This run uses the ASAP7 PDK with modified .lib files. The gates' delay, capacitance and power values were changed, so the results differ from those of the original ASAP7. The other PDK files (.lef, .gds, wire RC) are unchanged.

File: src/rtl/adc_uart_tx_pkg.sv
// Shared definitions for the ADC sample UART transmitter: packet layout,
// FSM encodings and the byte/checksum helpers.
package adc_uart_tx_pkg;

  localparam int          PACKET_BYTES = 7;
  localparam int          LAST_BYTE    = PACKET_BYTES - 1;
  localparam logic [7:0]  SYNC_DEFAULT = 8'hA5;

  typedef enum logic {
    PKT_IDLE,
    PKT_SEND
  } pkt_state_e;

  typedef enum logic [1:0] {
    SER_IDLE,
    SER_START,
    SER_DATA,
    SER_STOP
  } ser_state_e;

  // XOR of the five payload bytes; the sync byte is deliberately excluded.
  function automatic logic [7:0] word_csum(input logic [39:0] w);
    return w[39:32] ^ w[31:24] ^ w[23:16] ^ w[15:8] ^ w[7:0];
  endfunction

  function automatic logic [7:0] packet_byte(input logic [7:0]  sync,
                                             input logic [39:0] w,
                                             input logic [7:0]  csum,
                                             input logic [2:0]  idx);
    logic [7:0] b;
    case (idx)
      3'd0:    b = sync;
      3'd1:    b = w[39:32];
      3'd2:    b = w[31:24];
      3'd3:    b = w[23:16];
      3'd4:    b = w[15:8];
      3'd5:    b = w[7:0];
      default: b = csum;
    endcase
    return b;
  endfunction

endpackage

File: src/rtl/adc_uart_tx_if.sv
// Sample-set handshake between the SPI capture side and the packet transmitter.
// A set transfers on a clk edge where sample_valid && sample_ready; valid while
// !ready is not queued, it is reported on dropped in the following cycle.
interface adc_uart_tx_if;
  logic       sample_valid;
  logic [9:0] ch1;
  logic [9:0] ch2;
  logic [9:0] ch3;
  logic [9:0] ch4;
  logic       sample_ready;
  logic       dropped;

  modport master (
    output sample_valid, ch1, ch2, ch3, ch4,
    input  sample_ready, dropped
  );

  modport slave (
    input  sample_valid, ch1, ch2, ch3, ch4,
    output sample_ready, dropped
  );
endinterface

File: src/rtl/adc_uart_tx_byte.sv
// 8N1 byte serializer with a load/done handshake. done pulses in the last
// cycle of the stop bit so a load in that same cycle chains bytes with no gap.
module uart_tx_byte
  import adc_uart_tx_pkg::*;
#(
  parameter int CLKS_PER_BIT = 868
) (
  input  logic       clk,
  input  logic       reset_b,
  input  logic [7:0] data,
  input  logic       load,
  output logic       done,
  output logic       tx,
  output ser_state_e dbg_state
);

  localparam int             TW   = (CLKS_PER_BIT > 1) ? $clog2(CLKS_PER_BIT) : 1;
  localparam logic [TW-1:0]  TMAX = TW'(CLKS_PER_BIT - 1);

  ser_state_e    state;
  ser_state_e    state_next;
  logic [TW-1:0] timer;
  logic [2:0]    bit_idx;
  logic [7:0]    shift;
  logic          bit_end;
  logic          take;
  logic          tx_next;

  assign bit_end   = (timer == TMAX);
  assign take      = load && ((state == SER_IDLE) || done);
  assign dbg_state = state;

  always_ff @(posedge clk or negedge reset_b) begin
    if (!reset_b) begin
      state   <= SER_IDLE;
      timer   <= '0;
      bit_idx <= '0;
      shift   <= '0;
      tx      <= 1'b1;
    end else begin
      state <= state_next;
      tx    <= tx_next;
      if ((state == SER_IDLE) || bit_end) timer <= '0;
      else                                timer <= timer + TW'(1);
      if (take) begin
        shift   <= data;
        bit_idx <= '0;
      end else if ((state == SER_DATA) && bit_end) begin
        shift   <= {1'b0, shift[7:1]};
        bit_idx <= bit_idx + 3'd1;
      end
    end
  end

  always_comb begin
    state_next = state;
    case (state)
      SER_IDLE:  if (load) state_next = SER_START;
      SER_START: if (bit_end) state_next = SER_DATA;
      SER_DATA:  if (bit_end && (bit_idx == 3'd7)) state_next = SER_STOP;
      SER_STOP:  if (bit_end) state_next = load ? SER_START : SER_IDLE;
      default:   state_next = SER_IDLE;
    endcase
  end

  // tx is registered, so it is derived from the state being entered.
  always_comb begin
    done    = (state == SER_STOP) && bit_end;
    tx_next = 1'b1;
    case (state_next)
      SER_START: tx_next = 1'b0;
      SER_DATA:  tx_next = ((state == SER_DATA) && bit_end) ? shift[1] : shift[0];
      default:   tx_next = 1'b1;
    endcase
  end

endmodule

File: src/rtl/adc_uart_tx.sv
// Frames one 4x10-bit ADC sample set as SYNC, five payload bytes and an XOR
// checksum, and streams the seven bytes back-to-back on tx as 8N1 UART.
module adc_uart_tx
  import adc_uart_tx_pkg::*;
#(
  parameter int         CLKS_PER_BIT = 868,
  parameter logic [7:0] SYNC_BYTE    = SYNC_DEFAULT
) (
  input  logic         clk,
  input  logic         reset_b,
  adc_uart_tx_if.slave s_if,
  output logic         busy,
  output logic         tx,
  output pkt_state_e   dbg_state,
  output ser_state_e   dbg_ser_state
);

  pkt_state_e  state;
  pkt_state_e  state_next;
  logic [39:0] hold;
  logic [7:0]  csum;
  logic [2:0]  byte_idx;
  logic        dropped_q;
  logic [39:0] in_word;
  logic        ready_c;
  logic        accept;
  logic        last_byte;
  logic        ser_load;
  logic        ser_done;
  logic [7:0]  ser_data;

  assign in_word          = {s_if.ch1, s_if.ch2, s_if.ch3, s_if.ch4};
  assign last_byte        = (byte_idx == 3'(LAST_BYTE));
  assign s_if.sample_ready = ready_c;
  assign s_if.dropped      = dropped_q;
  assign dbg_state        = state;

  always_ff @(posedge clk or negedge reset_b) begin
    if (!reset_b) begin
      state     <= PKT_IDLE;
      hold      <= '0;
      csum      <= '0;
      byte_idx  <= '0;
      dropped_q <= 1'b0;
    end else begin
      state     <= state_next;
      dropped_q <= s_if.sample_valid && !ready_c;
      if (accept) begin
        hold     <= in_word;
        csum     <= word_csum(in_word);
        byte_idx <= '0;
      end else if ((state == PKT_SEND) && ser_done) begin
        byte_idx <= byte_idx + 3'd1;
      end
    end
  end

  always_comb begin
    state_next = state;
    case (state)
      PKT_IDLE: if (accept) state_next = PKT_SEND;
      PKT_SEND: if (ser_done && last_byte) state_next = PKT_IDLE;
      default:  state_next = PKT_IDLE;
    endcase
  end

  // The sync byte is loaded on the accepting edge itself (the holding register
  // is not yet valid then); later bytes come from the latched word.
  always_comb begin
    ready_c  = (state == PKT_IDLE);
    busy     = (state == PKT_SEND);
    accept   = s_if.sample_valid && ready_c;
    ser_load = accept || ((state == PKT_SEND) && ser_done && !last_byte);
    ser_data = accept ? SYNC_BYTE
                      : packet_byte(SYNC_BYTE, hold, csum, byte_idx + 3'd1);
  end

  uart_tx_byte #(
    .CLKS_PER_BIT(CLKS_PER_BIT)
  ) u_byte (
    .clk       (clk),
    .reset_b   (reset_b),
    .data      (ser_data),
    .load      (ser_load),
    .done      (ser_done),
    .tx        (tx),
    .dbg_state (dbg_ser_state)
  );

endmodule

File: src/flat_wrapper.sv
// flat-port wrapper written by rule: the top's interface ports become plain ports
module adc_uart_tx_flat import adc_uart_tx_pkg::*;
#(
  parameter int         CLKS_PER_BIT = 868,
  parameter logic [7:0] SYNC_BYTE    = SYNC_DEFAULT
)
  (clk, reset_b, busy, tx, dbg_state, dbg_ser_state, s_if_sample_valid, s_if_ch1, s_if_ch2, s_if_ch3, s_if_ch4, s_if_sample_ready, s_if_dropped);
  adc_uart_tx_if s_if_i ();
  input  logic clk;
  input  logic reset_b;
  output logic busy;
  output logic tx;
  output pkt_state_e dbg_state;
  output ser_state_e dbg_ser_state;
  input wire logic [$bits(s_if_i.sample_valid)-1:0] s_if_sample_valid;
  input wire logic [$bits(s_if_i.ch1)-1:0] s_if_ch1;
  input wire logic [$bits(s_if_i.ch2)-1:0] s_if_ch2;
  input wire logic [$bits(s_if_i.ch3)-1:0] s_if_ch3;
  input wire logic [$bits(s_if_i.ch4)-1:0] s_if_ch4;
  output wire logic [$bits(s_if_i.sample_ready)-1:0] s_if_sample_ready;
  output wire logic [$bits(s_if_i.dropped)-1:0] s_if_dropped;
  assign s_if_i.sample_valid = s_if_sample_valid;
  assign s_if_i.ch1 = s_if_ch1;
  assign s_if_i.ch2 = s_if_ch2;
  assign s_if_i.ch3 = s_if_ch3;
  assign s_if_i.ch4 = s_if_ch4;
  assign s_if_sample_ready = s_if_i.sample_ready;
  assign s_if_dropped = s_if_i.dropped;
  adc_uart_tx #(.CLKS_PER_BIT(CLKS_PER_BIT), .SYNC_BYTE(SYNC_BYTE)) u_core (.clk(clk), .reset_b(reset_b), .s_if(s_if_i), .busy(busy), .tx(tx), .dbg_state(dbg_state), .dbg_ser_state(dbg_ser_state));
endmodule
File: config.mk
export PLATFORM = asap7
export DESIGN_NAME = adc_uart_tx_flat
export DESIGN_NICKNAME = d
export VERILOG_FILES = /design/src/rtl/adc_uart_tx_pkg.sv /design/src/rtl/adc_uart_tx_if.sv /design/src/rtl/adc_uart_tx_byte.sv /design/src/rtl/adc_uart_tx.sv /design/src/flat_wrapper.sv
export SDC_FILE = /design/constraint.sdc
export NUM_CORES = 1
export LEC_CHECK = 0
export ABC_AREA = 1
export BC_NLDM_LIB_FILES = /design/modified/asap7sc7p5t_AO_RVT_FF_nldm_211120.lib /design/modified/asap7sc7p5t_INVBUF_RVT_FF_nldm_220122.lib /design/modified/asap7sc7p5t_OA_RVT_FF_nldm_211120.lib /design/modified/asap7sc7p5t_SIMPLE_RVT_FF_nldm_211120.lib /design/modified/asap7sc7p5t_SEQ_RVT_FF_nldm_220123.lib
export BUFFER_PORTS_ARGS = -buffer_cell BUFx2_ASAP7_75t_R
export CORE_MARGIN = 3
export CORE_UTILIZATION = 33
export CORNER = BC
export DETAILED_ROUTE_END_ITERATION = 7
export PLACE_DENSITY_LB_ADDON = 0.2
export SLEW_MARGIN = 10
export SYNTH_ARGS = -nofsm -noshare
export SYNTH_HDL_FRONTEND = slang
export SYNTH_SLANG_ARGS = --single-unit
export TNS_END_PERCENT = 50
File: constraint.sdc
# times in ps, capacitances in fF
create_clock -name clk -period 438 [get_ports clk]
set_input_delay 0 -clock clk [delete_from_list [all_inputs] [get_ports clk]]
set_output_delay 0 -clock clk [all_outputs]
set_load 1 [all_outputs]
File: asap7_excerpts/config.mk
# Excerpt of asap7/config.mk
# A value set with ?= is a default, which the design's own settings replace.
export DONT_USE_CELLS          = *x1p*_ASAP7* *xp*_ASAP7*
export DONT_USE_CELLS          += SDF* ICG*
export IO_PLACER_H             ?= M4
export IO_PLACER_V             ?= M5
export MIN_ROUTING_LAYER       ?= M2
export MIN_CLK_ROUTING_LAYER   ?= M4
export MAX_ROUTING_LAYER       ?= M7
File: asap7_excerpts/tech.lef
# Excerpt of asap7/lef/asap7_tech_1x_201209.lef
LAYER M2
  TYPE ROUTING ;
  DIRECTION HORIZONTAL ;
  WIDTH 0.018 ;
  PITCH 0.045 0.036 ;
END M2
LAYER M3
  TYPE ROUTING ;
  DIRECTION VERTICAL ;
  PITCH 0.036 ;
  WIDTH 0.018 ;
END M3
LAYER M4
  TYPE ROUTING ;
  DIRECTION HORIZONTAL ;
  PITCH 0.048 ;
  WIDTH 0.024 ;
END M4
LAYER M5
  TYPE ROUTING ;
  DIRECTION VERTICAL ;
  PITCH 0.048 ;
  WIDTH 0.024 ;
END M5
LAYER M6
  TYPE ROUTING ;
  DIRECTION HORIZONTAL ;
  PITCH 0.064 ;
  WIDTH 0.032 ;
END M6
LAYER M7
  TYPE ROUTING ;
  DIRECTION VERTICAL ;
  PITCH 0.064 ;
  WIDTH 0.032 ;
  TYPE ROUTING ;
  DIRECTION VERTICAL ;
END M7
# Excerpt of asap7/lef/asap7sc7p5t_28_R_1x_220121a.lef
SITE asap7sc7p5t
  CLASS CORE ;
  SIZE 0.054 BY 0.270 ;
END asap7sc7p5t
File: asap7_excerpts/setRC.tcl
# Excerpt of asap7/setRC.tcl
# kohm/um and fF/um, for estimates until the routed wires are extracted.
set_layer_rc -layer M2 -resistance 4.62311E-02 -capacitance 1.84542E-01
set_layer_rc -layer M3 -resistance 3.63251E-02 -capacitance 1.53955E-01
set_layer_rc -layer M4 -resistance 2.03083E-02 -capacitance 1.89434E-01
set_layer_rc -layer M5 -resistance 1.93005E-02 -capacitance 1.71593E-01
set_layer_rc -layer M6 -resistance 1.18619E-02 -capacitance 1.76146E-01
set_layer_rc -layer M7 -resistance 1.25311E-02 -capacitance 1.47030E-01
set_wire_rc -signal -resistance 3.23151E-02 -capacitance 1.73323E-01
set_wire_rc -clock -resistance 5.13971E-02 -capacitance 1.44549E-01
File: asap7_excerpts/modified/cells.lib
/* modified .lib (not the original values) */
/* An excerpt, not the whole library; the values are the modified ones that the flow read. It holds,
   for a selection of cell families, the type with the most instances after synthesis (run 1). It
   also covers part of the worst setup path after layout (run 1). Some of that path's arcs have
   their delay table, with only the index points near the path's slews and loads. Of an arc's
   conditions, only those that set its delay on the path are kept. The other tables are samples, cut
   to their first index points. All files have the units and conditions of the first. Other cells,
   attributes and tables are omitted. */
/* /design/modified/asap7sc7p5t_AO_RVT_FF_nldm_211120.lib (modified) */
library (asap7sc7p5t_AO_RVT_FF_nldm_211120) {
  delay_model : table_lookup;
  capacitive_load_unit (1,ff);
  leakage_power_unit : "1pW";
  time_unit : "1ps";
  voltage_unit : "1V";
  nom_voltage : 0.77;
  lu_table_template (delay_template_7x7_x1) {
    variable_1 : input_net_transition;
    variable_2 : total_output_net_capacitance;
  }
  cell (AO21x1_ASAP7_75t_R) {
    area : 0.08748;
    leakage_power () {
      value : 55.7703;
    }
    pin (Y) {
      direction : output;
      function : "(A1 * A2) + (B)";
      timing () {
        related_pin : "B";
        timing_sense : positive_unate;
        timing_type : combinational;
        when : "(!A1 * A2)";
        cell_rise (delay_template_7x7_x1) {
          index_1 ("20, 40, 80");
          index_2 ("0.72, 1.44, 2.88");
          values ( \
            "15.9068, 18.358, 22.8831", \
            "19.1462, 21.6081, 26.1232", \
            "23.1735, 25.7368, 30.3102" \
          );
        }
      }
    }
    pin (A1) {
      direction : input;
      capacitance : 0.452606;
    }
    pin (A2) {
      direction : input;
      capacitance : 0.462946;
    }
    pin (B) {
      direction : input;
      capacitance : 0.463158;
    }
  }
}
/* /design/modified/asap7sc7p5t_INVBUF_RVT_FF_nldm_220122.lib (modified) */
library (asap7sc7p5t_INVBUF_RVT_FF_nldm_211120) {
  lu_table_template (delay_template_7x7_x1) {
    variable_1 : input_net_transition;
    variable_2 : total_output_net_capacitance;
  }
  cell (BUFx2_ASAP7_75t_R) {
    area : 0.0729;
    leakage_power () {
      value : 104.374;
    }
    pin (Y) {
      direction : output;
      function : "A";
      timing () {
        related_pin : "A";
        timing_sense : positive_unate;
        timing_type : combinational;
        cell_rise (delay_template_7x7_x1) {
          index_1 ("10, 20");
          index_2 ("1.44, 2.88, 5.76");
          values ( \
            "13.3688, 15.5142, 19.3305", \
            "15.9102, 18.0422, 21.8489" \
          );
        }
      }
    }
    pin (A) {
      direction : input;
      capacitance : 0.536649;
    }
  }
  cell (BUFx3_ASAP7_75t_R) {
    area : 0.08748;
    pin (Y) {
      direction : output;
      function : "A";
      timing () {
        related_pin : "A";
        timing_sense : positive_unate;
        timing_type : combinational;
        cell_fall (delay_template_7x7_x1) {
          index_1 ("80, 160, 320");
          index_2 ("23.04, 46.08, 92.16");
          values ( \
            "43.7222, 60.4031, 93.4631", \
            "52.7277, 69.2939, 102.406", \
            "66.0445, 82.6378, 115.765" \
          );
        }
      }
    }
    pin (A) {
      direction : input;
      capacitance : 0.644967;
    }
  }
  cell (INVx1_ASAP7_75t_R) {
    area : 0.04374;
    leakage_power () {
      value : 45.9888;
    }
    pin (Y) {
      direction : output;
      function : "!A";
    }
    pin (A) {
      direction : input;
      capacitance : 0.581159;
    }
  }
  cell (INVx2_ASAP7_75t_R) {
    area : 0.05832;
    pin (Y) {
      direction : output;
      function : "!A";
      timing () {
        related_pin : "A";
        timing_sense : negative_unate;
        timing_type : combinational;
        cell_rise (delay_template_7x7_x1) {
          index_1 ("20, 40, 80");
          index_2 ("5.76, 11.52");
          values ( \
            "13.6215, 20.1833", \
            "18.1977, 26.0953", \
            "24.4525, 35.1375" \
          );
        }
      }
    }
    pin (A) {
      direction : input;
      capacitance : 1.12238;
    }
  }
}
/* /design/modified/asap7sc7p5t_OA_RVT_FF_nldm_211120.lib (modified) */
library (asap7sc7p5t_OA_RVT_FF_nldm_211120) {
  lu_table_template (delay_template_7x7_x1) {
    variable_1 : input_net_transition;
    variable_2 : total_output_net_capacitance;
  }
  cell (OA21x2_ASAP7_75t_R) {
    area : 0.10206;
    leakage_power () {
      value : 105.37;
    }
    pin (Y) {
      direction : output;
      function : "(A1 * B) + (A2 * B)";
      timing () {
        related_pin : "A1";
        timing_sense : positive_unate;
        timing_type : combinational;
        cell_rise (delay_template_7x7_x1) {
          index_1 ("5, 10, 20");
          index_2 ("1.44, 2.88, 5.76");
          values ( \
            "20.9875, 24.3833, 30.1999", \
            "22.9486, 26.3452, 32.1573", \
            "26.7085, 30.0701, 35.8704" \
          );
        }
      }
    }
    pin (A1) {
      direction : input;
      capacitance : 0.649275;
    }
    pin (A2) {
      direction : input;
      capacitance : 0.680915;
    }
    pin (B) {
      direction : input;
      capacitance : 0.668137;
    }
  }
}
/* /design/modified/asap7sc7p5t_SIMPLE_RVT_FF_nldm_211120.lib (modified) */
library (asap7sc7p5t_SIMPLE_RVT_FF_nldm_250407) {
  lu_table_template (delay_template_7x7) {
    variable_1 : input_net_transition;
    variable_2 : total_output_net_capacitance;
  }
  power_lut_template (power_template_7x7) {
    variable_1 : input_transition_time;
    variable_2 : total_output_net_capacitance;
  }
  cell (AND3x1_ASAP7_75t_R) {
    area : 0.08748;
    cell_leakage_power : 43.848;
    leakage_power () {
      value : 43.848;
    }
    pin (Y) {
      direction : output;
      function : "(A * B * C)";
      timing () {
        related_pin : "A";
        timing_sense : positive_unate;
        timing_type : combinational;
        cell_rise (delay_template_7x7) {
          index_1 ("5, 10, 20");
          index_2 ("0.72, 1.44, 2.88");
          values ( \
            "15.7137, 18.2676, 22.6285", \
            "16.9664, 19.5061, 23.8603", \
            "19.4497, 22.0027, 26.3705" \
          );
        }
      }
    }
    pin (A) {
      direction : input;
      capacitance : 0.463859;
    }
    pin (B) {
      direction : input;
      capacitance : 0.434837;
    }
    pin (C) {
      direction : input;
      capacitance : 0.458246;
    }
  }
  cell (NAND2x1_ASAP7_75t_R) {
    area : 0.08748;
    cell_leakage_power : 105.153;
    leakage_power () {
      value : 105.153;
    }
    pin (Y) {
      direction : output;
      function : "(!A) + (!B)";
      timing () {
        related_pin : "A";
        timing_sense : negative_unate;
        timing_type : combinational;
        cell_rise (delay_template_7x7) {
          index_1 ("5, 10");
          index_2 ("0.72, 1.44, 2.88");
          values ( \
            "7.13454, 8.97662, 12.5574", \
            "8.64246, 10.4955, 14.1007" \
          );
        }
      }
    }
    pin (A) {
      direction : input;
      capacitance : 1.13293;
    }
    pin (B) {
      direction : input;
      capacitance : 1.13458;
    }
  }
  cell (NOR2x1_ASAP7_75t_R) {
    area : 0.08748;
    cell_leakage_power : 39.4507;
    leakage_power () {
      value : 39.4507;
    }
    pin (Y) {
      direction : output;
      function : "(!A * !B)";
      timing () {
        related_pin : "B";
        timing_sense : negative_unate;
        timing_type : combinational;
        cell_rise (delay_template_7x7) {
          index_1 ("80, 160, 320");
          index_2 ("0.72, 1.44");
          values ( \
            "13.1327, 17.3964", \
            "16.904, 22.4402", \
            "21.8852, 29.0966" \
          );
        }
      }
      internal_power () {
        related_pin : "B";
        rise_power (power_template_7x7) {
          index_1 ("5, 10");
          index_2 ("0.72, 1.44, 2.88");
          values ( \
            "0.565294, 0.578358, 0.588865", \
            "0.550769, 0.561603, 0.57588" \
          );
        }
      }
    }
    pin (A) {
      direction : input;
      capacitance : 0.893341;
    }
    pin (B) {
      direction : input;
      capacitance : 0.905436;
    }
  }
  cell (NOR2x2_ASAP7_75t_R) {
    area : 0.1458;
    pin (Y) {
      direction : output;
      function : "(!A * !B)";
      timing () {
        related_pin : "A";
        timing_sense : negative_unate;
        timing_type : combinational;
        cell_fall (delay_template_7x7) {
          index_1 ("20, 40, 80");
          index_2 ("23.04, 46.08");
          values ( \
            "33.5229, 57.7282", \
            "39.345, 63.5358", \
            "50.3981, 75.2294" \
          );
        }
      }
    }
    pin (A) {
      direction : input;
      capacitance : 1.72881;
    }
    pin (B) {
      direction : input;
      capacitance : 1.8258;
    }
  }
  cell (OR4x1_ASAP7_75t_R) {
    area : 0.10206;
    cell_leakage_power : 80.5823;
    leakage_power () {
      value : 80.5823;
    }
    pin (Y) {
      direction : output;
      function : "(A) + (B) + (C) + (D)";
      timing () {
        related_pin : "A";
        timing_sense : positive_unate;
        timing_type : combinational;
        cell_rise (delay_template_7x7) {
          index_1 ("5, 10");
          index_2 ("0.72, 1.44, 2.88");
          values ( \
            "15.1037, 18.2221, 24.0707", \
            "17.2617, 20.3839, 26.2495" \
          );
        }
      }
    }
    pin (A) {
      direction : input;
      capacitance : 0.512405;
    }
    pin (B) {
      direction : input;
      capacitance : 0.478643;
    }
    pin (C) {
      direction : input;
      capacitance : 0.477621;
    }
    pin (D) {
      direction : input;
      capacitance : 0.491746;
    }
  }
  cell (TIEHIx1_ASAP7_75t_R) {
    area : 0.04374;
    cell_leakage_power : 0.622689;
    leakage_power () {
      value : 0.622689;
    }
    pin (H) {
      direction : output;
      function : "1";
    }
  }
  cell (XOR2x2_ASAP7_75t_R) {
    area : 0.16038;
    cell_leakage_power : 134.062;
    leakage_power () {
      value : 134.062;
    }
    pin (Y) {
      direction : output;
      function : "(A * !B) + (!A * B)";
      timing () {
        related_pin : "A";
        timing_sense : non_unate;
        timing_type : combinational;
        cell_rise (delay_template_7x7) {
          index_1 ("5, 10");
          index_2 ("1.44, 2.88");
          values ( \
            "19.7156, 21.9221", \
            "20.9679, 23.178" \
          );
        }
      }
      internal_power () {
        related_pin : "B";
        rise_power (power_template_7x7) {
          index_1 ("5, 10");
          index_2 ("1.44, 2.88, 5.76");
          values ( \
            "2.08719, 2.10899, 2.14496", \
            "2.06743, 2.09363, 2.12209" \
          );
        }
      }
    }
    pin (A) {
      direction : input;
      capacitance : 0.826536;
    }
    pin (B) {
      direction : input;
      capacitance : 0.897844;
    }
  }
}
/* /design/modified/asap7sc7p5t_SEQ_RVT_FF_nldm_220123.lib (modified) */
library (asap7sc7p5t_SEQ_RVT_FF_nldm_220123) {
  lu_table_template (delay_template_7x7) {
    variable_1 : input_net_transition;
    variable_2 : total_output_net_capacitance;
  }
  power_lut_template (passive_power_template_7x1) {
    variable_1 : input_transition_time;
  }
  cell (DFFASRHQNx1_ASAP7_75t_R) {
    area : 0.37908;
    leakage_power () {
      value : 179.231;
    }
    pin (QN) {
      direction : output;
      function : "IQN";
      timing () {
        related_pin : "CLK";
        timing_sense : non_unate;
        timing_type : rising_edge;
        cell_fall (delay_template_7x7) {
          index_1 ("10, 20");
          index_2 ("1.44, 2.88, 5.76, 11.52");
          values ( \
            "63.3866, 72.9247, 87.4666, 110.925", \
            "67.6086, 77.1596, 91.7023, 115.156" \
          );
        }
      }
    }
    pin (CLK) {
      direction : input;
      capacitance : 0.548436;
      internal_power () {
        when : "(!D * !RESETN * !SETN * !QN)";
        rise_power (passive_power_template_7x1) {
          index_1 ("5, 10");
          values ( \
            "0.44823, 0.441744" \
          );
        }
      }
    }
    pin (D) {
      direction : input;
      capacitance : 0.679538;
    }
    pin (RESETN) {
      direction : input;
      capacitance : 0.875171;
    }
    pin (SETN) {
      direction : input;
      capacitance : 1.26926;
    }
    ff (IQN,IQNN) {
      clear : "!SETN";
      clocked_on : "CLK";
      next_state : "!D";
      preset : "!RESETN";
    }
  }
}
The following results are with the modified .lib, not the original.
# Use of the excerpt's cells after synthesis (run 1)
[synth_cells_by_type]
columns = ["cell", "count", "area_um2"]
rows = [
  ["NOR2x1", 89, 7.786],
  ["INVx1", 83, 3.630],
  ["DFFASRHQNx1", 77, 29.189],
  ["AO21x1", 53, 4.636],
  ["XOR2x2", 34, 5.453],
  ["NAND2x1", 33, 2.887],
  ["AND3x1", 18, 1.575],
  ["BUFx2", 16, 1.166],
  ["NOR2x2", 6, 0.875],
  ["OA21x2", 5, 0.510],
  ["OR4x1", 4, 0.408],
  ["INVx2", 4, 0.233],
  ["BUFx3", 2, 0.175],
  ["TIEHIx1", 1, 0.044],
  ["types not in the excerpt (15)", 65, 8.354],
  ["all cells", 490, 66.922],
]

# Worst setup path after layout (run 1), arc by arc
# With extracted wires. A load is pins plus wire; the timer also models wire resistance, so a delay can differ from the table's value at that load.
[layout_path_start]
path_kind = "reg2reg"
launch_clock_arrival_ps = 43.3
[layout_path_arcs]
columns = ["cell", "arc", "edge_in_out", "input_wire_delay_ps", "input_transition_ps", "fanout", "load_cap_fF", "arc_delay_ps", "out_arrival_ps"]
rows = [
  ["DFFASRHQNx1", "CLK->QN", "rise->fall", 0.0, 16.5, 5, 4.95, 85.9, 129.2],
  ["INVx2", "A->Y", "fall->rise", 0.4, 58.4, 8, 6.19, 21.5, 151.2],
  ["NOR2x2", "A->Y", "rise->fall", 0.5, 27.8, 36, 30.15, 36.4, 188.1],
  ["BUFx3", "A->Y", "fall->fall", 8.7, 85.7, 66, 52.37, 52.6, 249.4],
  ["NOR2x1", "B->Y", "fall->rise", 24.1, 118.4, 1, 0.68, 14.7, 288.2],
  ["AO21x1", "B->Y", "rise->rise", 0.1, 20.8, 1, 0.66, 15.8, 304.1],
  ["BUFx2", "A->Y", "rise->rise", 0.1, 11.2, 1, 0.74, 12.6, 316.8],
]
[layout_path_end]
t_arrival_ps = 316.8
required_time_ps = 463.4
setup_slack_ps = 146.6

The following results are with the modified .lib, not the original.
==> out/summary.txt, run 1 <==
===========================================================================================
Setup repair after global routing missed its margin                                   false
Cell type group with the largest total delay on the critical path              buffers and inverters
Stage delay of the slowest cell on the critical path                                  86 ps
Startpoint-to-endpoint class of the critical path                              register to register
Adder-cell share of the synthesized area                                                 0%
Synth-to-layout area growth                                                           34.0%
Per-instance average area after synthesis                                       0.137 sq um
Type of element capturing the critical path                                        register
Worst setup path startpoint                                                    u_core.busy$_DFF_PN0_
Post-synthesis instance area                                                     66.9 sq um
Area share of the leading cell type in the synthesized netlist                        43.6%
Part of the power in registers                                                        49.2%
Starting utilization of the core area                                                 34.2%
Max Clock Freq                                                                     3.43 GHz
Proportion of power drawn by the clock network                                        27.7%
Launch point of the worst hold path                                             s_if_ch4[3]
Maximum capacitance violations                                                            0
Setup WS pre-CTS                                                                     171 ps
Simple-gate area share of the yosys netlist                                           25.4%
Cell at the root of the clock tree                                             BUFx4_ASAP7_75t_R
Sort of element at the start of the critical path                                  register
Worst vdd ir                                                                      0.00224 V
Global-route congestion overflow total                                                    0
X dimension of the die                                                              20.2 um
Sequential fraction of the synthesis area                                             43.6%
Async set-reset flop share out of synthesis                                            100%
Global-route usage over all layers                                                    4.29%
Length of the first detailed-routing pass in iterations                                   3
Wire length of the first global-routing pass                                        2290 um
Final ANT Viol Nets                                                                       0
Via count of the routed design                                                         4972
Clock Latency Late Sink                                                               45 ps
Largest driver fanout on the critical path                                               66
Count of fill cells added during filler insertion                                      1030
Largest net degree at the start of global routing                                        67
Worst-case hold slack                                                               5.56 ps
Power spent charging and discharging nets                                          0.147 mW
M4 layer usage reported by global route                                               2.29%
Critical Path AT                                                                     317 ps
Layer carrying the most global-route usage                                               M2
Number of design-rule violations left by the first detailed-router iteration             67
Total of flip-flops plus latches after synthesis                                         77
Average detailed-routed wire length per instance                                    1.64 um
Static leakage                                                                      47.0 nW
Post-synthesis compound-gate area fraction                                            15.0%
Power density cells                                                            6900 nW/um^2
Clock skew                                                                          3.72 ps
Main combinational cell family by area after synthesis                         simple AND/OR/NAND/NOR gates
Die Height                                                                          20.2 um
Final count of hold timing violations                                                     0
Top FF cell, synth                                                             DFFASRHQNx1_ASAP7_75t_R
Xor and xnor area share after synthesis                                               8.15%
Synth area leader                                                              DFFASRHQNx1_ASAP7_75t_R
Detailed placement HPWL                                                              989 um
Post-layout nets                                                                        826
Layout Cells excl Fill                                                                  888
Internal power consumption                                                         0.471 mW
Residual DRC count                                                                        0
Fraction of power consumed by combinational cells                                     23.1%
Leading cell types by count after synthesis                                    NOR2x1_ASAP7_75t_R, INVx1_ASAP7_75t_R, DFFASRHQNx1_ASAP7_75t_R
Die outline area                                                                  410 sq um
Synthesis Warnings                                                                        1
Final Core Density                                                                    45.9%
Buffers plus inverters on the worst setup path                                            3
Maximum buffer depth of the clock tree                                                    2
Post-route minimum period                                                            291 ps
Cell count after synthesis                                                              490
Vias in the first global route                                                         4743
Final max-slew violation count                                                            0
Fin crit share                                                                        66.5%
Cell type of the slowest stage on the worst timing path                        DFFASRHQNx1_ASAP7_75t_R
Number of buffers inserted during clock tree synthesis                                    9
Number of gates given a new drive strength after cts                                      0
M2 track utilization from global routing                                              9.07%
CTS tree                                                                               done
Setup slack of the critical path after layout                                        147 ps
Number of core rows                                                                      51
Hold/Removal Path Class                                                        input port to register
Placeable core region                                                             196 sq um
Layout cell share with drive strength beyond 1                                        38.5%
Required time at the worst-slack endpoint                                            463 ps
Final-report setup violation count                                                        0
H-Tree Depth                                                                              3
Slew of the pin with the lowest slew margin                                          212 ps
Worst reg2reg path startpoint                                                  u_core.busy$_DFF_PN0_
Ant. Diodes                                                                               0
M3 usage in global routing                                                            8.14%
Critical Path, Cell by Cell                                                    INVx2, NOR2x2, BUFx3, NOR2x1, AO21x1, BUFx2
Max_slew headroom                                                                     33.9%
Final Routed Wirelength                                                             1460 um
Placed Cells                                                                            701
Total I/O pin count                                                                      50
Port Buffers                                                                             49
Outcome                                                                        finished clean
Register-to-Register Setup Slack                                                     147 ps
Area contributors post-synth                                                   DFFASRHQNx1_ASAP7_75t_R, NOR2x1_ASAP7_75t_R, XOR2x2_ASAP7_75t_R
Sw Share                                                                              23.8%
Final RePlAce weighted congestion                                                     0.538
Total number of clock tree sinks                                                         77
Unique cell type count in the Yosys netlist                                              29
Number of vias per cell                                                                5.60
Most repeated cell in the gate-level netlist after synthesis                   NOR2x1_ASAP7_75t_R
CTS clk-pin slew, worst paths                                                         18 ps
Sum of negative setup slack                                                            0 ps
===========================================================================================
## final timing paths
path                                                      end  cells past startpoint
max                               u_core.hold[26]$_DFFE_PN0P_                      6
min                                u_core.hold[3]$_DFFE_PN0P_                      6
max reg2reg                       u_core.hold[26]$_DFFE_PN0P_                      6
min reg2reg                u_core.u_byte.shift[7]$_DFFE_PN0P_                      3
max in group asynchronous  u_core.u_byte.shift[7]$_DFFE_PN0P_                      8
min in group asynchronous          u_core.u_byte.tx$_DFF_PN1_                      8
## state kept, by name, summed over array words and instances (netlist names)
signal / count
u_core.u_byte.bit_idx: 3
u_core.busy: 1
u_core.u_byte.timer: 10
u_core.u_byte.shift: 8
u_core.csum: 8
u_core.s_if.dropped: 1
u_core.u_byte.tx: 1
u_core.byte_idx: 3
u_core.u_byte.dbg_state: 2
u_core.hold: 40
## per-layer routing
| metal | up-vias | routed length (um) |
|---|---|---|
| M1 | 2037 | - |
| M2 | 2723 | 562 |
| M3 | 184 | 692 |
| M4 | 28 | 140 |
| M5 | 0 | 60 |
| M6 | 0 | 0 |
| M7 | - | 0 |
## power groups by stage
stage	clock, mW	sequential, mW	combinational (mW)
after floorplan	0	0.310	0.0831
after global placement	0	0.312	0.104
after detailed placement	0	0.311	0.105
after CTS	0.175	0.304	0.137
after global routing	0.182	0.305	0.149
final	0.171	0.304	0.143
## cell type report
class | count | area [sq um] | share of cell area [%]
Clock buffer | 12 | 1.22 | 1.37
Clock inverter | 2 | 0.175 | 0.195
Inverter | 87 | 3.86 | 4.31
Multi-Input combinational cell | 307 | 32.5 | 36.3
Sequential cell | 77 | 29.2 | 32.5
Tap cell | 102 | 2.97 | 3.32
Tie cell | 77 | 3.37 | 3.75
Timing Repair Buffer | 224 | 16.4 | 18.2
## worst reg2reg max path, stage by stage (launching register included)
cell and delay (ps):
DFFASRHQNx1_ASAP7_75t_R 86, INVx2_ASAP7_75t_R 22, NOR2x2_ASAP7_75t_R 37, BUFx3_ASAP7_75t_R 61, NOR2x1_ASAP7_75t_R 39, AO21x1_ASAP7_75t_R 16
BUFx2_ASAP7_75t_R 13
## stage by stage
stage | instance area, sq um | total power [mW]
after CTS | 87.6 | 0.616
after detailed placement | 75.7 | 0.416
after global placement | 75.7 | 0.415
after floorplan | 70.2 | 0.393
final | 89.7 | 0.619
after global routing | 89.7 | 0.636
## cell families (layout without fill, tap and decap cells)
logic type | after synthesis | in the layout
other | 1 | 77
AND/OR/NAND/NOR | 179 | 179
XOR/XNOR | 34 | 34
flip-flops | 77 | 77
buffers and inverters | 105 | 325
AO/OA/AOI/OAI | 94 | 94
## layout by cell type (no fill, tap or decap)
cell type	count
AOI221x1_ASAP7_75t_R	2
OR4x1_ASAP7_75t_R	4
TIEHIx1_ASAP7_75t_R	77
BUFx3_ASAP7_75t_R	2
AND3x1_ASAP7_75t_R	18
AO21x1_ASAP7_75t_R	53
AND4x1_ASAP7_75t_R	4
NOR3x1_ASAP7_75t_R	6
AOI211x1_ASAP7_75t_R	1
XOR2x2_ASAP7_75t_R	34
DFFASRHQNx1_ASAP7_75t_R	77
INVx2_ASAP7_75t_R	4
AO32x1_ASAP7_75t_R	1
AO22x1_ASAP7_75t_R	1
OR3x1_ASAP7_75t_R	1
AND2x2_ASAP7_75t_R	9
OA22x2_ASAP7_75t_R	1
NOR2x2_ASAP7_75t_R	7
AOI22x1_ASAP7_75t_R	15
NAND3x1_ASAP7_75t_R	4
BUFx4_ASAP7_75t_R	12
BUFx2_ASAP7_75t_R	222
NOR2x1_ASAP7_75t_R	88
INVx5_ASAP7_75t_R	1
OA21x2_ASAP7_75t_R	5
NAND2x1_ASAP7_75t_R	33
AOI21x1_ASAP7_75t_R	11
OR2x2_ASAP7_75t_R	3
OAI21x1_ASAP7_75t_R	4
NAND2x2_ASAP7_75t_R	2
INVx3_ASAP7_75t_R	1
INVx1_ASAP7_75t_R	83
## what timing repair did
action	in CTS	in global routing
hold buffers	144	29
setup buffers	0	0
endpoints found under the hold margin	105	29
No activity file was read; power rests on OpenSTA's default activity.
==> run 2: changes to the inputs <==
==> constraint.sdc (replaced) <==
# times in ps, capacitances in fF
create_clock -name clk -period 267 [get_ports clk]
set_input_delay 0 -clock clk [delete_from_list [all_inputs] [get_ports clk]]
set_output_delay 0 -clock clk [all_outputs]
set_load 1 [all_outputs]
The following results are with the modified .lib, not the original.
==> run 2 against run 1 <==
Compared with the run above:
- highest routed layer unchanged
- count of clock-buffer cells in the layout shrank 3
- routed wire length up 0.89%
- sequential power increased by 64%
- clock skew rose by 0.28 ps
- clock power up 58%
- fmax increased by 18%
- global-route usage is essentially flat
- sequential share of layout area down 0.17 points
- die area unchanged
- setup slack got worse by 130 ps
- via count up 2.0%
- total power rose by 62%
==> out/summary.txt, run 2 (same netlist as run 1, synthesis figures left out) <==
===========================================================================================
Number of core rows                                                                      51   unchanged
Setup WS pre-CTS                                                                    24.3 ps   -147 ps
Wire length of the first global-routing pass                                        2310 um   +0.92%
Sort of element at the start of the critical path                                  register
Setup slack of the critical path after layout                                       20.5 ps   -126 ps
Post-route minimum period                                                            246 ps   -44.9 ps
Static leakage                                                                      48.0 nW   +2.0%
Setup repair after global routing missed its margin                                   false
Placed cell area                                                                 76.3 sq um   +0.77%
Max_slew headroom                                                                     49.2%   +15 points
Number of design-rule violations left by the first detailed-router iteration             62   -7.5%
Maximum capacitance violations                                                            0   unchanged
Power density cells                                                            11100 nW/um^2   +61%
Fraction of power consumed by combinational cells                                     23.4%   +0.3 points
Max Clock Freq                                                                     4.06 GHz   +18%
Post-route M2 wirelength                                                             566 um   +0.71%
Flip-flop count of the largest register after layout                                     40   unchanged
Fin crit share                                                                        92.3%   +26 points
Global-route usage over all layers                                                    4.34%   +0.046 points
Slew of the pin with the lowest slew margin                                          163 ps   -48.8 ps
Routed length on M4                                                                  136 um   -2.9%
Internal power consumption                                                         0.751 mW   +59%
Ant. Diodes                                                                               0   unchanged
Post CTS Setup Buffer Count                                                               0   unchanged
Type of element capturing the critical path                                        register
Total M3 wirelength after detailed routing                                           695 um   +0.43%
Largest driver fanout on the critical path                                               10   -85%
Die outline area                                                                  410 sq um   unchanged
Total I/O pin count                                                                      50   unchanged
Cell at the root of the clock tree                                             BUFx4_ASAP7_75t_R
CTS clk-pin slew, worst paths                                                         20 ps   +2 ps
Starting utilization of the core area                                                 34.2%   unchanged
Required time at the worst-slack endpoint                                            292 ps   -172 ps
Final ANT Viol Nets                                                                       0   unchanged
Maximum buffer depth of the clock tree                                                    2   unchanged
Hold/Removal Path Class                                                        input port to register
Vias in the first global route                                                         4843   +2.1%
Post-layout nets                                                                        831   +0.61%
Sum of negative setup slack                                                            0 ps   unchanged
Final RePlAce weighted congestion                                                     0.527   -2.1%
Die Height                                                                          20.2 um   unchanged
Largest Register                                                                u_core.hold
Final Routed Wirelength                                                             1470 um   +0.89%
Detailed placement HPWL                                                             1010 um   +2.2%
Part of the power in registers                                                        49.7%   +0.5 points
Power spent charging and discharging nets                                          0.252 mW   +71%
Number of gates given a new drive strength after cts                                      0   unchanged
Clock Latency Late Sink                                                               46 ps   about the same
Largest net degree at the start of global routing                                        77   +15%
Outcome                                                                        finished clean
Final Core Density                                                                    46.1%   +0.25 points
Critical Path AT                                                                     271 ps   -46 ps
Length of the first detailed-routing pass in iterations                                   3   unchanged
Startpoint-to-endpoint class of the critical path                              register to register
Proportion of power drawn by the clock network                                        27.0%   -0.7 points
Number of buffers inserted during clock tree synthesis                                    9   unchanged
Hold-fix buffers, CTS                                                                   145   +0.69%
Leading cell type in the layout, fill and taps excluded                        BUFx2_ASAP7_75t_R
Final standard cell area without fillers                                         90.2 sq um   +0.54%
Placeable core region                                                             196 sq um   unchanged
Overall Power                                                                       1.00 mW   +62%
Worst vdd ir                                                                      0.00295 V   +32%
Storage element area                                                             29.2 sq um   unchanged
Combined area of the multi-input logic cells                                     32.5 sq um   unchanged
X dimension of the die                                                              20.2 um   unchanged
Clock skew                                                                          4.00 ps   +0.282 ps
Biggest registers after layout                                                 u_core.hold x40, u_core.u_byte.timer x10
Final count of hold timing violations                                                     0   unchanged
Synth-to-layout area growth                                                           34.7%
Final-report setup violation count                                                        0   unchanged
Leading cell types in the layout, fill and taps excluded                       BUFx2_ASAP7_75t_R, NOR2x1_ASAP7_75t_R, INVx1_ASAP7_75t_R
Total number of clock tree sinks                                                         77   unchanged
Port Buffers                                                                             49   unchanged
Count of fill cells added during filler insertion                                       999   -3.0%
Layout cell share with drive strength beyond 1                                        39.0%   +0.47 points
Final max-slew violation count                                                            0   unchanged
Global-route congestion overflow total                                                    0   unchanged
Residual DRC count                                                                        0   unchanged
Via count of the routed design                                                         5071   +2.0%
H-Tree Depth                                                                              3   unchanged
Sw Share                                                                              25.2%   +1.3 points
CTS tree                                                                               done
Average detailed-routed wire length per instance                                    1.64 um   +0.22%
Number of vias per cell                                                                5.67   +1.3%
===========================================================================================
run 2: cell types whose count changed in the layout (fill, tap and decap cells not counted), sizes merged:
cell,change
BUF,+2
INV,+4
run 2: worst max-delay path: stages (launching register included):
cell and delay [ps]:
DFFASRHQNx1_ASAP7_75t_R 82, NOR2x2_ASAP7_75t_R 16, NAND2x1_ASAP7_75t_R 15, NOR2x2_ASAP7_75t_R 9, NAND2x2_ASAP7_75t_R 12, NOR3x1_ASAP7_75t_R 9
AOI21x1_ASAP7_75t_R 17, NOR2x2_ASAP7_75t_R 22, NOR2x2_ASAP7_75t_R 19, AOI21x1_ASAP7_75t_R 12, NAND2x1_ASAP7_75t_R 9
run 2: layout make-up:
cell class | instances | share of cell area, %
clock buffer | 9 | 1.02
inverter | 87 | 4.28
multi-input combinational | 307 | 36.1
tap | 102 | 3.30
clock inverter | 6 | 0.501
timing repair buffer | 229 | 18.7
tie | 77 | 3.73
sequential | 77 | 32.4
run 2: metrics by stage:
| step | std cells | hold slack [ps] |
|---|---|---|
| after floorplan | 566 | -38.9 |
| after global placement | 707 | -16.2 |
| after global routing | 894 | 2.73 |
| final | 894 | 3.99 |
| after detailed placement | 707 | -16.1 |
| after CTS | 867 | -7.74 |
run 2: routing by layer:
metal,vias to the layer above,GRT usage (%),part of all wire (%)
M6,0,0,0
M2,2813,9.14,39
M4,35,2.02,9.3
M5,0,1.85,4.8
M7,-,0,0
M1,2048,-,-
M3,175,8.23,47
run 2: power groups by stage:
stage	Combinational [mW]	Clock [mW]	Sequential, mW
finish	0.235	0.270	0.498
detailed placement	0.172	0	0.511
global route	0.245	0.288	0.499
CTS	0.225	0.276	0.498
global placement	0.171	0	0.510
floorplan	0.136	0	0.508
run 2: worst paths after layout:
| path | startpoint | end | slack (ps) | cells past startpoint |
|---|---|---|---|---|
| hold / removal | s_if_ch4[6] | u_core.hold[6]$_DFFE_PN0P_ | 4 | 6 |
| max in group asynchronous | reset_b | u_core.u_byte.tx$_DFF_PN1_ | 197 | 8 |
| min in group asynchronous | reset_b | u_core.s_if.dropped$_DFF_PN0_ | 8 | 8 |
| setup / recovery | u_core.u_byte.timer[5]$_DFF_PN0_ | u_core.u_byte.shift[2]$_DFFE_PN0P_ | 21 | 10 |
| setup reg to reg | u_core.u_byte.timer[5]$_DFF_PN0_ | u_core.u_byte.shift[2]$_DFFE_PN0P_ | 21 | 10 |
| hold reg to reg | u_core.u_byte.shift[7]$_DFFE_PN0P_ | u_core.u_byte.shift[7]$_DFFE_PN0P_ | 57 | 3 |
==> run 3: changes to the inputs <==
--- a/config.mk
+++ b/config.mk
@@ -5,7 +5,7 @@
 export SDC_FILE = /design/constraint.sdc
 export NUM_CORES = 1
 export LEC_CHECK = 0
-export ABC_AREA = 1
+export ABC_AREA = 0
 export BC_NLDM_LIB_FILES = /design/modified/asap7sc7p5t_AO_RVT_FF_nldm_211120.lib /design/modified/asap7sc7p5t_INVBUF_RVT_FF_nldm_220122.lib /design/modified/asap7sc7p5t_OA_RVT_FF_nldm_211120.lib /design/modified/asap7sc7p5t_SIMPLE_RVT_FF_nldm_211120.lib /design/modified/asap7sc7p5t_SEQ_RVT_FF_nldm_220123.lib
 export BUFFER_PORTS_ARGS = -buffer_cell BUFx2_ASAP7_75t_R
 export CORE_MARGIN = 3
The following results are with the modified .lib, not the original.
==> run 3 against run 2 <==
Compared with the run above:
- the flow now finishes with violations (negative setup slack)
- non-clock buffer count is 41 higher
- register-to-register slack worse by 36 ps
- flip-flop and latch count unchanged
- sequential share of layout area about the same
- synthesized area shrank 4.8%
- hold slack got worse by 2.6 ps
- global-route usage grew 0.34 points
- combinational power rose by 68%
- synthesized cell count fell by 12%
- total power up 25%
==> out/summary.txt, run 3 <==
===========================================================================================
Async set-reset flop share out of synthesis                                            100%   unchanged
Total number of clock tree sinks                                                         77   unchanged
Number of buffers inserted during clock tree synthesis                                    9   unchanged
Synth-to-layout area growth                                                           41.6%
Vias in the first global route                                                         4866   +0.47%
Max_slew headroom                                                                     60.4%   +11 points
Per-instance average area after synthesis                                       0.148 sq um   +8.5%
Sequential fraction of the synthesis area                                             45.8%   +2.2 points
Die outline area                                                                  396 sq um   -3.4%
Number of design-rule violations left by the first detailed-router iteration             90   +45%
Final-report setup violation count                                                       15   +15
Most repeated cell in the gate-level netlist after synthesis                   DFFASRHQNx1_ASAP7_75t_R
Residual DRC count                                                                        0   unchanged
CTS tree                                                                               done
Global-route congestion overflow total                                                    0   unchanged
Slew of the pin with the lowest slew margin                                          127 ps   -36.0 ps
Synthesis Warnings                                                                        1   unchanged
Post-route minimum period                                                            283 ps   +36.3 ps
Via count of the routed design                                                         5112   +0.81%
Sort of element at the start of the critical path                                  register
Clock Latency Late Sink                                                               45 ps   about the same
Die Height                                                                          19.9 um   -1.7%
Global-route usage over all layers                                                    4.68%   +0.34 points
Count of fill cells added during filler insertion                                       975   -2.4%
Starting utilization of the core area                                                 34.1%   -0.088 points
Flip-flop count of the largest register after layout                                     40   unchanged
Startpoint-to-endpoint class of the critical path                              register to register
Fin crit share                                                                         106%   +14 points
Part of the power in registers                                                        45.1%   -4.6 points
Number of vias per cell                                                                5.92   +4.4%
Biggest registers after layout                                                 u_core.hold x40, u_core.u_byte.timer x10
Largest driver fanout on the critical path                                                7   -3
Worst vdd ir                                                                      0.00315 V   +6.9%
Required time at the worst-slack endpoint                                            292 ps   about the same
Largest net degree at the start of global routing                                        62   -19%
Setup slack of the critical path after layout                                      -15.8 ps   -36.3 ps
Ant. Diodes                                                                               0   unchanged
Cell at the root of the clock tree                                             BUFx4_ASAP7_75t_R
Failing checks                                                                 negative setup slack
Length of the first detailed-routing pass in iterations                                   3   unchanged
Proportion of power drawn by the clock network                                        23.3%   -3.7 points
Synth area leader                                                              DFFASRHQNx1_ASAP7_75t_R
Max Clock Freq                                                                     3.54 GHz   -13%
Cell count after synthesis                                                              430   -12%
Clock skew                                                                          3.04 ps   -0.959 ps
Total of flip-flops plus latches after synthesis                                         77   unchanged
Overall Power                                                                       1.25 mW   +25%
X dimension of the die                                                              19.9 um   -1.7%
Sw Share                                                                              25.2%   about the same
Final Core Density                                                                    48.3%   +2.2 points
Port Buffers                                                                             49   unchanged
Final RePlAce weighted congestion                                                     0.541   +2.6%
Final max-slew violation count                                                            0   unchanged
Total I/O pin count                                                                      50   unchanged
Final Routed Wirelength                                                             1530 um   +4.0%
Setup WS pre-CTS                                                                   -18.4 ps   -42.7 ps
Layout cell share with drive strength beyond 1                                        51.4%   +12 points
Leading cell types by count after synthesis                                    DFFASRHQNx1_ASAP7_75t_R, AO21x1_ASAP7_75t_R, NOR2x1_ASAP7_75t_R, XNOR2x2_ASAP7_75t_R
Post-synthesis instance area                                                     63.7 sq um   -4.8%
Post-layout nets                                                                        801   -3.6%
Setup repair after global routing missed its margin                                    true
Final ANT Viol Nets                                                                       0   unchanged
Top FF cell, synth                                                             DFFASRHQNx1_ASAP7_75t_R
Maximum capacitance violations                                                            0   unchanged
Area share of the leading cell type in the synthesized netlist                        45.8%   +2.2 points
Wire length of the first global-routing pass                                        2380 um   +3.2%
Final count of hold timing violations                                                     0   unchanged
H-Tree Depth                                                                              3   unchanged
Internal power consumption                                                         0.936 mW   +25%
Leading cell types in the layout, fill and taps excluded                       BUFx2_ASAP7_75t_R, DFFASRHQNx1_ASAP7_75t_R, TIEHIx1_ASAP7_75t_R
Fraction of power consumed by combinational cells                                     31.6%   +8.2 points
Placeable core region                                                             187 sq um   -4.6%
Average detailed-routed wire length per instance                                    1.77 um   +7.8%
Hold/Removal Path Class                                                        input port to async pin
CTS clk-pin slew, worst paths                                                         19 ps   about the same
Critical Path AT                                                                     308 ps   +37 ps
Power density cells                                                            13900 nW/um^2   +25%
Unique cell type count in the Yosys netlist                                              31   +6.9%
Area contributors post-synth                                                   DFFASRHQNx1_ASAP7_75t_R, XNOR2x2_ASAP7_75t_R, AO21x1_ASAP7_75t_R
Static leakage                                                                      53.6 nW   +12%
Type of element capturing the critical path                                        register
Power spent charging and discharging nets                                          0.315 mW   +25%
Detailed placement HPWL                                                             1030 um   +2.3%
Leading cell type in the layout, fill and taps excluded                        BUFx2_ASAP7_75t_R
Largest Register                                                                u_core.hold
Maximum buffer depth of the clock tree                                                    2   unchanged
Outcome                                                                        complete, but fails checks
Number of core rows                                                                      50   -2.0%
===========================================================================================
run 3: cell types whose count changed in the layout (fill, tap and decap cells not counted), sizes merged, moves of 8 or more:
cell,previous run,this run
AOI22,15,0
NOR2,95,35
OA21,5,19
INV,93,28
XOR2,34,3
XNOR2,0,35
AND2,9,18
OR3,1,31
OA211,0,14
AOI21,11,3
BUF,238,281
run 3: routing by layer:
metal	GRT usage [%]	wire [um]	vias to the layer above	part of all wire [%]
M7	0	0	-	0
M6	0	0	0	0
M5	1.93	76	0	5.0
M4	1.86	126	40	8.2
M3	9.11	735	188	48
M2	9.95	589	2854	39
M1	-	-	2030	-
run 3: critical path: stages, from the launching register on:
cell and delay, ps:
DFFASRHQNx1_ASAP7_75t_R 70, NAND2x1_ASAP7_75t_R 7, OR5x1_ASAP7_75t_R 50, BUFx3_ASAP7_75t_R 18, OR4x1_ASAP7_75t_R 43, AO22x2_ASAP7_75t_R 27, BUFx6f_ASAP7_75t_R 14, OAI21x1_ASAP7_75t_R 8
OA21x2_ASAP7_75t_R 24
run 3: repair_timing:
item | 4_1_cts | 5_1_grt
setup endpoints to repair | 14 | 15
hold endpoints to repair | 82 | 24
pin swaps | 21 | 8
hold buffers | 140 | 24
gates resized for setup | 2 | 0
setup buffers | 7 | 4
run 3: layout make-up:
class                           count  area [sq um]  share of cell area (%)
Multi-Input combinational cell    300          31.3                    34.7
Clock inverter                      5         0.394                   0.436
Clock buffer                       11          1.12                    1.24
Timing Repair Buffer              270          20.9                    23.2
Tap cell                          100          2.92                    3.23
Inverter                           23          1.01                    1.12
Tie cell                           77          3.37                    3.73
Sequential cell                    77          29.2                    32.4
run 3: path summary, 6_finish.rpt:
kind,from,end,slack [ps],cells after the start
hold / removal,reset_b,u_core.u_byte.timer[8]$_DFF_PN0_,1,7
max in group asynchronous,reset_b,u_core.u_byte.tx$_DFF_PN1_,183,7
setup reg to reg,u_core.u_byte.timer[4]$_DFF_PN0_,u_core.u_byte.shift[7]$_DFFE_PN0P_,-16,8
min in group clk,s_if_ch2[8],u_core.hold[28]$_DFFE_PN0P_,4,6
hold reg to reg,u_core.hold[27]$_DFFE_PN0P_,u_core.hold[27]$_DFFE_PN0P_,62,2
setup / recovery,u_core.u_byte.timer[4]$_DFF_PN0_,u_core.u_byte.shift[7]$_DFFE_PN0P_,-16,8
run 3: logic make-up (layout without fill, tap and decap cells):
kind of cell / Yosys count / count (layout) / synth area share (%)
AND/OR/NAND/NOR: 155 / 155 / 21.9
other: 1 / 77 / 0.0687
AO/OA/AOI/OAI: 105 / 105 / 17.1
buffers and inverters: 52 / 309 / 5.20
XOR/XNOR: 38 / 38 / 9.57
adder cells (fa/ha/maj): 2 / 2 / 0.412
flip-flops: 77 / 77 / 45.8
run 3: through the flow:
stage,area (sq um),instances,TNS (ps),hold slack (ps)
2_1_floorplan,67.2,506,-230,-38.9
3_3_place_gp,75.6,672,-113,8.73
3_5_place_dp,75.6,672,-155,8.75
4_1_cts,88.1,835,-104,-7.04
5_1_grt,90.2,863,-218,1.55
6_report,90.2,863,-134,1.35
run 3: power by group through the flow:
| stage | Combinational, mW | Sequential (mW) | Clock, mW |
|---|---|---|---|
| 2_1_floorplan | 0.263 | 0.573 | 0 |
| 3_3_place_gp | 0.320 | 0.576 | 0 |
| 3_5_place_dp | 0.322 | 0.576 | 0 |
| 4_1_cts | 0.386 | 0.564 | 0.296 |
| 5_1_grt | 0.411 | 0.566 | 0.309 |
| 6_report | 0.395 | 0.564 | 0.291 |
